==> src/rtl/fifo_word_unpacker.sv <==
// Read-side consumer for the wide async FIFO: pops one word at a time and
// emits it LSB-first as OUT_W-bit beats on a valid/ready stream.
//
// state   | meaning
// --------+-----------------------------------------------------------
// ST_IDLE | waiting for a non-empty FIFO; pop strobe issued from here
// ST_WAIT | FIFO read data arrives; capture it into the shift register
// ST_SEND | presenting beats; last accepted beat returns to ST_IDLE
module fifo_word_unpacker #(
  parameter int DATA_W = 140,
  parameter int OUT_W  = 16
) (
  input  logic              clk_out,
  input  logic              rst,
  input  logic              fifo_empty,
  input  logic [DATA_W-1:0] data_from_fifo,
  output logic              fifo_r_enable,
  output logic [OUT_W-1:0]  dout,
  output logic              dout_valid,
  input  logic              dout_ready,
  output logic              dout_last,
  output logic [15:0]       word_cnt,
  output logic              busy
);

  localparam int BEATS = (DATA_W + OUT_W - 1) / OUT_W;
  localparam int BW    = (BEATS > 1) ? $clog2(BEATS + 1) : 1;
  localparam logic [BW-1:0] LAST_BEAT = BW'(BEATS - 1);

  typedef enum logic [1:0] {
    ST_IDLE = 2'd0,
    ST_WAIT = 2'd1,
    ST_SEND = 2'd2
  } state_t;

  state_t            r_state;
  state_t            w_state_nxt;
  logic [DATA_W-1:0] r_shift;
  logic [BW-1:0]     r_beat;
  logic [15:0]       r_word_cnt;
  logic              w_send;
  logic              w_last;
  logic              w_accept;

  assign w_send   = (r_state == ST_SEND);
  assign w_last   = w_send && (r_beat == LAST_BEAT);
  assign w_accept = w_send && dout_ready;

  always_ff @(posedge clk_out) begin
    if (rst) begin
      r_state    <= ST_IDLE;
      r_shift    <= '0;
      r_beat     <= '0;
      r_word_cnt <= '0;
    end else begin
      r_state <= w_state_nxt;
      case (r_state)
        ST_WAIT: begin
          r_shift <= data_from_fifo;
          r_beat  <= '0;
        end
        ST_SEND: begin
          if (w_accept) begin
            // zero fill keeps the partial final beat zero-extended
            r_shift <= r_shift >> OUT_W;
            r_beat  <= r_beat + BW'(1);
            if (w_last) begin
              r_word_cnt <= r_word_cnt + 16'd1;
            end
          end
        end
        default: begin
        end
      endcase
    end
  end

  always_comb begin
    w_state_nxt   = r_state;
    fifo_r_enable = 1'b0;
    case (r_state)
      ST_IDLE: begin
        fifo_r_enable = !fifo_empty && !rst;
        if (fifo_r_enable) begin
          w_state_nxt = ST_WAIT;
        end
      end
      ST_WAIT: begin
        w_state_nxt = ST_SEND;
      end
      ST_SEND: begin
        if (w_accept && w_last) begin
          w_state_nxt = ST_IDLE;
        end
      end
      default: begin
        w_state_nxt = ST_IDLE;
      end
    endcase
  end

  assign dout       = w_send ? r_shift[OUT_W-1:0] : '0;
  assign dout_valid = w_send;
  assign dout_last  = w_last;
  assign word_cnt   = r_word_cnt;
  assign busy       = (r_state != ST_IDLE);

endmodule

==> config.mk <==
export PLATFORM = asap7
export DESIGN_NAME = fifo_word_unpacker
export DESIGN_NICKNAME = d
export VERILOG_FILES = /design/src/rtl/fifo_word_unpacker.sv
export SDC_FILE = /design/constraint.sdc
export NUM_CORES = 1
export LEC_CHECK = 0
export ABC_AREA = 0
export BUFFER_PORTS_ARGS = -buffer_cell BUFx4_ASAP7_75t_R
export CAP_MARGIN = 20
export CORE_MARGIN = 1.5
export CORE_UTILIZATION = 30
export CORNER = WC
export DETAILED_ROUTE_END_ITERATION = 10
export PLACE_DENSITY = 0.52
export SKIP_CTS_REPAIR_TIMING = 1
export SLEW_MARGIN = 20
export SYNTH_ARGS = -nofsm -noshare
export SYNTH_HDL_FRONTEND = slang
export SYNTH_SLANG_ARGS = --single-unit
==> constraint.sdc <==
# times in ps, capacitances in fF
create_clock -name clk_out -period 410 [get_ports clk_out]
set_input_delay 20.5 -clock clk_out [delete_from_list [all_inputs] [get_ports clk_out]]
set_output_delay 20.5 -clock clk_out [all_outputs]
set_load 10 [all_outputs]
==> qor.csv, run 1 <==
metric,value,unit
status,"finished, violations left",
failing checks,"hold timing, setup timing",
TritonCTS Buffers,17,
Avg Synthesized Cell Area,0.147,um2
num rows,72,
vias in the first global route,7735,
worst clock skew,8.33,ps
clock latency at the later pin of the worst-skew pair,128,ps
"commonest non-fill, non-tap cell in the layout",BUFx2_ASAP7_75t_R,
maximum number of pins on one net before global-route repair,55,
standard cell core area,380,um2
detailed-route vias per instance,6.68,
number of instances in the synthesized netlist,786,
CP Data Arrival Time,579,ps
IO buf count,179,
Synth Register Bits,162,
final routed wirelength across all metal layers,3350,um
die footprint,511,um2
sw power,0.000267,W
internal power summed over all cells,0.000778,W
power share of the combinational group,23.8,%
post-route total power,0.00105,W
post-route ant nets,0,
compound-gate portion of the synthesized area,34.3,%
GP Congestion,0.545,
Final Hold Slack,-26.7,ps
start point of the worst min-delay path,data_from_fifo[0],
H-tree lvl count,4,
type of destination of the critical path,flip-flop,
worst setup path category,reg2reg,
final standard cell utilization of the core,45.8,%
min Tclk post-route,474,ps
relative contribution of the clock network to total power,34.1,%
number of nets in the synthesized netlist,930,
Synth top area share,41.0,%
post-detailed-route DRC marker count,0,
clk sink count,162,
number of antenna repair diodes,0,
required time reported for the critical path endpoint,515,ps
I/O pin count,180,
ratio of cells with drive above 1 in the final layout,59.5,%
worst slew slack as a fraction of its limit,33.7,%
final number of max-transition violations,0,
wire per inst,2.37,um
prevailing post-synth register cell,DFFHQNx1_ASAP7_75t_R,
CTS tree,done,
"leading cell types in the layout, fill and taps excluded","BUFx2_ASAP7_75t_R (275), BUFx4_ASAP7_75t_R (162), DFFHQNx1_ASAP7_75t_R (162)",
post-synthesis adder-cell area fraction,0,%
Setup-failing EPs final,158,
Yosys cell types,31,
placed wire-length estimate,2190,um
Clock Tree Buf Depth,2,
via count,9445,
largest fanout on the critical path,4,
Static Leakage,2440,nW
global-route wire length before repair,4440,um
floorplan die height,22.6,um
share of flip-flops with an asynchronous set or reset after synthesis,0,%
main combinational cell family by area after synthesis,compound AO/OA/AOI/OAI gates,
die outline width,22.6,um
net total in the final layout,1400,
GR Util All Layers,6.96,%
xor-xnor portion of the synthesized cell area,0.873,%
cell types occupying the most area after synthesis,"DFFHQNx1_ASAP7_75t_R (41%), AOI211x1_ASAP7_75t_R (19%), OA211x2_ASAP7_75t_R (13%), NAND2x1_ASAP7_75t_R (10%), BUFx2_ASAP7_75t_R (4.7%)",
CP startpoint kind,flip-flop,
unrepaired setup endpoints after global routing,yes,
ratio of final minimum period to clock period,116,%
sequential area share after synthesis,41.0,%
Max Cap Violations,0,
Final Hold Vio Count,24,
worst flop-to-flop path startpoint,r_state[1],
Max Freq,2.11,GHz
Seq pwr share,42.1,%
DRC marker count from the first detailed-route iteration,154,
clock transition at the register clock pins on the worst setup and hold paths after CTS,24,ps
Worst Slack Setup Final,-64.1,ps
simple-gate portion of the synthesized area,16.9,%
fraction of power spent switching nets,25.5,%
largest area contributor in the synthesized netlist,DFFHQNx1_ASAP7_75t_R,
total congestion overflow,0,
area added between synthesis and finish,51.1,%
iteration count of the initial detailed-routing pass,4,
start point of the critical path,r_state[1],
power per unit of standard cell area,6010,mW/mm2
Initial Utilization,30.3,%
Peak supply drop,2.85,mV
Worst Hold Class,in2reg,
Yosys warning total,1,
clock root buffer master,BUFx4_ASAP7_75t_R,
Post-Synthesis Cell Area,115,um2
pin slew with the least headroom to its limit,212,ps
[area by class of cell]
| cell class | count | area (um2) |
|---|---|---|
| Clock buffer | 28 | 5.45 |
| Fill cell | 1896 | 206 |
| Clock inverter | 4 | 0.292 |
| Tap cell | 144 | 4.20 |
| Sequential cell | 162 | 47.2 |
| Inverter | 42 | 1.95 |
| Timing Repair Buffer | 531 | 53.9 |
| Multi-Input combinational cell | 502 | 61.1 |
[registers in the layout, indices dropped and copies added (netlist names)]
name	cells
r_beat	4
word_cnt	16
r_shift	140
r_state	2
[worst paths after layout]
| check | end | slack [ps] | cells past startpoint |
|---|---|---|---|
| max | word_cnt[11] | -64 | 7 |
| min | r_shift[0] | -27 | 4 |
| max reg2reg | word_cnt[11] | -64 | 7 |
| min reg2reg | r_shift[20] | 84 | 1 |
[synth_stat cells (5+ instances only)]
cell,number
INVx1_ASAP7_75t_R,40
OR4x2_ASAP7_75t_R,5
BUFx3_ASAP7_75t_R,5
NAND2x1_ASAP7_75t_R,132
OA211x2_ASAP7_75t_R,126
AND3x1_ASAP7_75t_R,10
AO32x1_ASAP7_75t_R,16
BUFx2_ASAP7_75t_R,74
AND2x2_ASAP7_75t_R,26
NOR2x1_ASAP7_75t_R,17
AOI211x1_ASAP7_75t_R,124
DFFHQNx1_ASAP7_75t_R,162
OR3x1_ASAP7_75t_R,13
[stage by stage]
step	hold slack, ps	setup WS, ps	std cells	area [um2]	setup TNS (ps)
floorplan	37.4	-17.7	786	116	-467
global placement	69.5	-18.0	1085	138	-1013
detailed placement	70.5	-22.4	1085	138	-1462
CTS	-67.9	-146	1117	143	-4770
global route	-34.9	-80.9	1413	174	-7173
finish	-26.7	-64.1	1413	174	-5268
[cell families after synthesis]
family                    Yosys count
buffers and inverters             123
AOI/OAI and AO/OA                 278
and+or+nand+nor                   217
xor gates and xnor gates            6
DFF                               162
[power groups by stage]
stage	Combinational [W]	Sequential, W	Clock [W]
after global placement	0.000172	0.000453	0
final	0.000250	0.000441	0.000357
after CTS	0.000173	0.000440	0.000362
after floorplan	0.000122	0.000447	0
after global routing	0.000262	0.000442	0.000375
after detailed placement	0.000172	0.000452	0
[per-layer routing]
metal	global-route usage (%)	wire, um	vias up
M1	-	-	3797
M3	12.7	1590	402
M6	0	0	0
M2	16.2	1430	5144
M4	2.85	218	102
M5	2.42	110	0
M7	0	0	-
[worst max-delay path, cell delays in order (launching register included)]
cell                  delay, ps
DFFHQNx1_ASAP7_75t_R         98
BUFx3_ASAP7_75t_R            42
OR5x2_ASAP7_75t_R           102
BUFx6f_ASAP7_75t_R           38
BUFx6f_ASAP7_75t_R           25
OR5x2_ASAP7_75t_R            73
XNOR2x2_ASAP7_75t_R          46
AND2x2_ASAP7_75t_R           27
Note: power is estimated with default switching activity, not from simulation.
==> inputs of run 2 (changes only) <==
- TNS_END_PERCENT: not set -> 1
==> run 2 against run 1 <==
  * Non-clock buffer count fell by 42
  * Critical endpoint unchanged
  * Via count shrank 2.9%
  * Clock skew increased by 5.6 ps
  * Sequential power about the same
  * Register-to-register slack better by 27 ps
  * Global-route usage increased by 0.087 points
  * Setup slack gained 27 ps
  * Final cell count fell by 3.0%
  * Core utilization decreased by 2.6 points
  * Largest power group unchanged
  * Clock power is essentially flat
  * The run still ends with hold timing, setup timing unresolved
==> qor.csv, run 2 (same netlist as run 1, synthesis figures left out) <==
metric,value,unit
status,"finished, violations left",
failing checks,"hold timing, setup timing",
largest fanout on the critical path,3,
clock transition at the register clock pins on the worst setup and hold paths after CTS,26,ps
power per unit of standard cell area,6100,mW/mm2
GRT M2 Usage,16.6,%
clock latency at the later pin of the worst-skew pair,132,ps
via count,9173,
number of antenna repair diodes,0,
DRC marker count from the first detailed-route iteration,151,
net total in the final layout,1357,
I/O pin count,180,
final number of max-transition violations,0,
IO buf count,179,
critical path's top delay family,simple AND/OR/NAND/NOR gates,
area added between synthesis and finish,42.6,%
post-detailed-route DRC marker count,0,
post-route ant nets,0,
sw power,0.000265,W
GP Congestion,0.538,
Initial Utilization,30.3,%
final std cells w/o fill,1370,
iteration count of the initial detailed-routing pass,3,
Max Freq,2.24,GHz
pin slew with the least headroom to its limit,193,ps
Final Hold Vio Count,28,
buffer and inverter count on the worst path,3,
standard cell core area,380,um2
most used cell along the critical path,OR5x2_ASAP7_75t_R,
relative contribution of the clock network to total power,35.3,%
floorplan die height,22.6,um
worst slew slack as a fraction of its limit,39.8,%
internal power summed over all cells,0.000736,W
power share of the combinational group,20.9,%
vias in the first global route,7720,
grt M4 use,2.94,%
type of destination of the critical path,flip-flop,
ratio of cells with drive above 1 in the final layout,58.0,%
Worst Hold Class,in2reg,
Seq pwr share,43.8,%
GR Util All Layers,7.04,%
Top Usage Layer GRT,M2,
Static Leakage,2150,nW
detailed-route vias per instance,6.70,
total congestion overflow,0,
library cell contributing the largest single delay on the critical path,OR5x2_ASAP7_75t_R,
"commonest non-fill, non-tap cell in the layout",BUFx2_ASAP7_75t_R,
M3 layer usage reported by global route,12.9,%
fraction of power spent switching nets,26.4,%
final standard cell utilization of the core,43.3,%
wire per inst,2.27,um
series of cell instances along the critical path,INVx1 > OR5x2 > BUFx3 > BUFx2 > OR5x2 > XNOR2x2 > AND2x2,
endpoint of the worst register-to-register path,word_cnt[11],
die footprint,511,um2
cell count of the worst reg-to-reg path,7,
clock root buffer master,BUFx4_ASAP7_75t_R,
min Tclk post-route,447,ps
final routed wirelength across all metal layers,3110,um
clk sink count,162,
Peak supply drop,2.05,mV
Worst Slack Setup Final,-37.4,ps
Setup-failing EPs final,160,
register-to-register path setup slack,-37,ps
maximum number of pins on one net before global-route repair,55,
Filler Cell Count,1909,
Placed Cells incl. Taps,1085,
CTS tree,done,
required time reported for the critical path endpoint,520,ps
TritonCTS Buffers,17,
global-route wire length before repair,4470,um
placed wire-length estimate,2220,um
start point of the worst min-delay path,data_from_fifo[89],
"leading cell types in the layout, fill and taps excluded","BUFx2_ASAP7_75t_R (270), BUFx4_ASAP7_75t_R (164), DFFHQNx1_ASAP7_75t_R (162)",
number of cells traversed by the worst hold path,4,
Final Hold Slack,-27.7,ps
H-tree lvl count,4,
die outline width,22.6,um
max reg flops,140,
unrepaired setup endpoints after global routing,yes,
maximum cell stage delay along the critical path,97,ps
worst setup path category,reg2reg,
worst flop-to-flop path startpoint,r_state[0],
ratio of final minimum period to clock period,109,%
num rows,72,
Max Cap Violations,0,
register bank with the most flops,r_shift,
CP startpoint kind,flip-flop,
worst clock skew,14.0,ps
CP Data Arrival Time,558,ps
Clock Tree Buf Depth,2,
end point of the most critical hold path,r_shift[89],
post-route total power,0.00100,W
==> run 2: worst register-to-register path, delay by kind of cell, from the launching register on <==
kind                      cells  stage delay, ps
xor gates and xnor gates      1              46
buffers and inverters         3              90
DFF                           1              83
and+or+nand+nor               3             207
==> run 2: worst max path at each step <==
stage | from | end | slack (ps) | cells past startpoint
2_1_floorplan | r_state[0] | word_cnt[14] | -19 | 7
3_3_place_gp | r_state[0] | r_shift[33] | -0.3 | 7
3_5_place_dp | r_state[0] | r_shift[113] | 0.4 | 7
4_1_cts | r_state[0] | dout[5] | -119 | 6
5_1_grt | r_state[1] | dout[9] | -55 | 6
6_report | r_state[0] | word_cnt[11] | -37 | 7
==> run 2: cell type report <==
| type | instances | area, um2 | share of cell area [%] |
|---|---|---|---|
| clock inverters | 8 | 0.714 | 0.434 |
| well taps | 144 | 4.20 | 2.55 |
| repair buffers | 489 | 44.5 | 27.1 |
| multi-input cells | 501 | 60.9 | 37.0 |
| clock buffers | 24 | 4.96 | 3.01 |
| flip-flops and latches | 162 | 47.2 | 28.7 |
| inverters | 42 | 1.92 | 1.17 |
==> run 2: layer usage <==
metal / vias up / wire length [um]
M7: - / 0
M6: 0 / 0
M5: 0 / 108
M4: 92 / 229
M3: 397 / 1460
M2: 4975 / 1320
M1: 3709 / -
==> run 2: power by group through the flow <==
stage,sequential (W),clock (W),combinational (W)
floorplan,0.000447,0,0.000121
global placement,0.000453,0,0.000173
detailed placement,0.000452,0,0.000173
CTS,0.000440,0.000359,0.000174
global route,0.000442,0.000371,0.000221
finish,0.000440,0.000354,0.000209
==> run 2: per-stage QoR <==
stage | setup TNS (ps) | worst slack, ps | area (um2)
after detailed placement | 0 | 0.386 | 138
final | -2913 | -37.4 | 164
after global placement | -0.317 | -0.317 | 138
after floorplan | -789 | -18.6 | 116
after CTS | -2221 | -119 | 144
after global routing | -6134 | -55.1 | 164
==> inputs of run 3 (changes only) <==
--- a/constraint.sdc
+++ b/constraint.sdc
@@ -3,3 +3,3 @@
 set_input_delay 20.5 -clock clk_out [delete_from_list [all_inputs] [get_ports clk_out]]
 set_output_delay 20.5 -clock clk_out [all_outputs]
-set_load 10 [all_outputs]
+set_load 1 [all_outputs]
==> run 3 against run 2 <==
  * Setup slack worse by 4.9 ps
  * Largest power group unchanged
  * The flow still finishes with violations (hold timing, setup timing)
  * Clock power is 2% lower
  * Non-clock buffer count is 11 lower
  * Global-route usage is 0.11 points lower
  * First-iteration DRC count is 36% higher
  * Wire length is 0.58% lower
  * Combinational power is 4% lower
==> qor.csv, run 3 (same netlist as run 1, synthesis figures left out) <==
metric,value,unit
fraction of power spent switching nets,25.4,%
H-tree lvl count,4,
detailed-route vias per instance,6.71,
post-route ant nets,0,
clk sink count,162,
pin slew with the least headroom to its limit,195,ps
routed wire length on M3,1410,um
Worst Hold Class,in2reg,
GR Util All Layers,6.93,%
Static Leakage,2070,nW
"commonest non-fill, non-tap cell in the layout",BUFx2_ASAP7_75t_R,
power per unit of standard cell area,6100,mW/mm2
Setup Slack @ Placement,-4.91,ps
clock transition at the register clock pins on the worst setup and hold paths after CTS,25,ps
num rows,72,
maximum cell stage delay along the critical path,101,ps
M3 layer usage reported by global route,12.1,%
clock latency at the later pin of the worst-skew pair,127,ps
clock root buffer master,BUFx4_ASAP7_75t_R,
final std cells w/o fill,1359,
Worst Slack Setup Final,-42.3,ps
post-detailed-route DRC marker count,0,
wire per inst,2.28,um
power share of the combinational group,20.4,%
CP Data Arrival Time,549,ps
sw power,0.000251,W
Placed Cells incl. Taps,1085,
CP startpoint kind,flip-flop,
relative contribution of the clock network to total power,35.2,%
largest fanout on the critical path,43,
GP Congestion,0.544,
die outline width,22.6,um
Setup-failing EPs final,162,
vias in the first global route,7615,
failing checks,"hold timing, setup timing",
type of destination of the critical path,flip-flop,
post-route total power,0.000988,W
cell area after layout,162,um2
internal power summed over all cells,0.000735,W
grt M4 use,2.75,%
ratio of cells with drive above 1 in the final layout,56.6,%
accumulated negative setup slack,-4767,ps
Seq pwr share,44.4,%
ratio of final minimum period to clock period,110,%
GRT M2 Usage,16.9,%
die footprint,511,um2
DRT M2 WL,1360,um
"Cell Area, Placed",138,um2
DRC marker count from the first detailed-route iteration,206,
worst clock skew,7.87,ps
"leading cell types in the layout, fill and taps excluded","BUFx2_ASAP7_75t_R (261), BUFx4_ASAP7_75t_R (178), DFFHQNx1_ASAP7_75t_R (162)",
series of cell instances along the critical path,INVx2 > NAND2x2 > BUFx3 > INVx3 > AO21x2 > BUFx10 > OA211x2 > AOI211x1,
Clock Tree Buf Depth,2,
net total in the final layout,1346,
via count,9118,
unrepaired setup endpoints after global routing,yes,
library cell contributing the largest single delay on the critical path,DFFHQNx1_ASAP7_75t_R,
min Tclk post-route,452,ps
Final Hold Slack,-28.7,ps
Peak supply drop,2.11,mV
status,"finished, violations left",
Initial Utilization,30.3,%
placed wire-length estimate,2160,um
global-route wire length before repair,4410,um
iteration count of the initial detailed-routing pass,3,
TritonCTS Buffers,17,
M4 wirelength from detailed routing,207,um
standard cell core area,380,um2
area added between synthesis and finish,40.5,%
Max Freq,2.21,GHz
register bank with the most flops,r_shift,
Final Hold Vio Count,30,
max reg flops,140,
Max Cap Violations,0,
critical path's top delay family,compound AO/OA/AOI/OAI gates,
maximum number of pins on one net before global-route repair,55,
required time reported for the critical path endpoint,507,ps
IO buf count,179,
worst slew slack as a fraction of its limit,39.2,%
floorplan die height,22.6,um
final routed wirelength across all metal layers,3090,um
Top Usage Layer GRT,M2,
number of antenna repair diodes,0,
total congestion overflow,0,
worst setup path category,reg2reg,
buffer and inverter count on the worst path,4,
I/O pin count,180,
final number of max-transition violations,0,
CTS tree,done,
==> run 3: cell count changes in the layout (fill, tap and decap cells not counted), moves of 3 or more <==
| cell | before | now |
|---|---|---|
| BUFx4_ASAP7_75t_R | 164 | 178 |
| BUFx6f_ASAP7_75t_R | 30 | 18 |
| NOR2x1_ASAP7_75t_R | 3 | 15 |
| NOR2x2_ASAP7_75t_R | 14 | 2 |
| BUFx2_ASAP7_75t_R | 270 | 261 |
| BUFx12f_ASAP7_75t_R | 6 | 2 |
| INVx5_ASAP7_75t_R | 3 | 0 |
==> run 3: worst min-delay path: cells and delay by family <==
family          cells  cell delay (ps)
compound gates      2               48
buf+inv             1               34
simple gates        1               17
==> run 3: area by class of cell <==
class	instances	area, um2
Tap cell	144	4.20
Fill cell	1896	218
Multi-Input combinational cell	501	60.2
Sequential cell	162	47.2
Clock buffer	28	5.23
Clock inverter	4	0.335
Timing Repair Buffer	478	42.8
Inverter	42	1.92
==> run 3: per-stage QoR <==
step	hold slack, ps	util [%]
floorplan	37.4	-
global placement	71.1	36.2
detailed placement	72.1	36.2
CTS	-69.4	37.7
global route	-37.8	42.6
finish	-28.7	42.6
==> run 3: path summary, 6_finish.rpt <==
check	cells past startpoint	slack (ps)	to	start
setup / recovery	8	-42	r_shift[62]	r_state[1]
hold / removal	4	-29	r_shift[3]	data_from_fifo[3]
setup reg to reg	8	-42	r_shift[62]	r_state[1]
hold reg to reg	1	84	r_shift[48]	r_shift[48]
==> run 3: layer usage <==
layer  vias up  share of wire [%]
M1        3688                  -
M7           -                  0
M6           0                  0
M4         106                6.7
M3         377                 46
M5           0                3.7
M2        4947                 44
==> run 3: power by group through the flow <==
| stage | Sequential [W] | Clock [W] | Combinational [W] |
|---|---|---|---|
| after floorplan | 0.000446 | 0 | 0.000115 |
| after global placement | 0.000451 | 0 | 0.000168 |
| after detailed placement | 0.000451 | 0 | 0.000168 |
| after CTS | 0.000439 | 0.000354 | 0.000169 |
| after global routing | 0.000440 | 0.000366 | 0.000213 |
| final | 0.000439 | 0.000348 | 0.000201 |
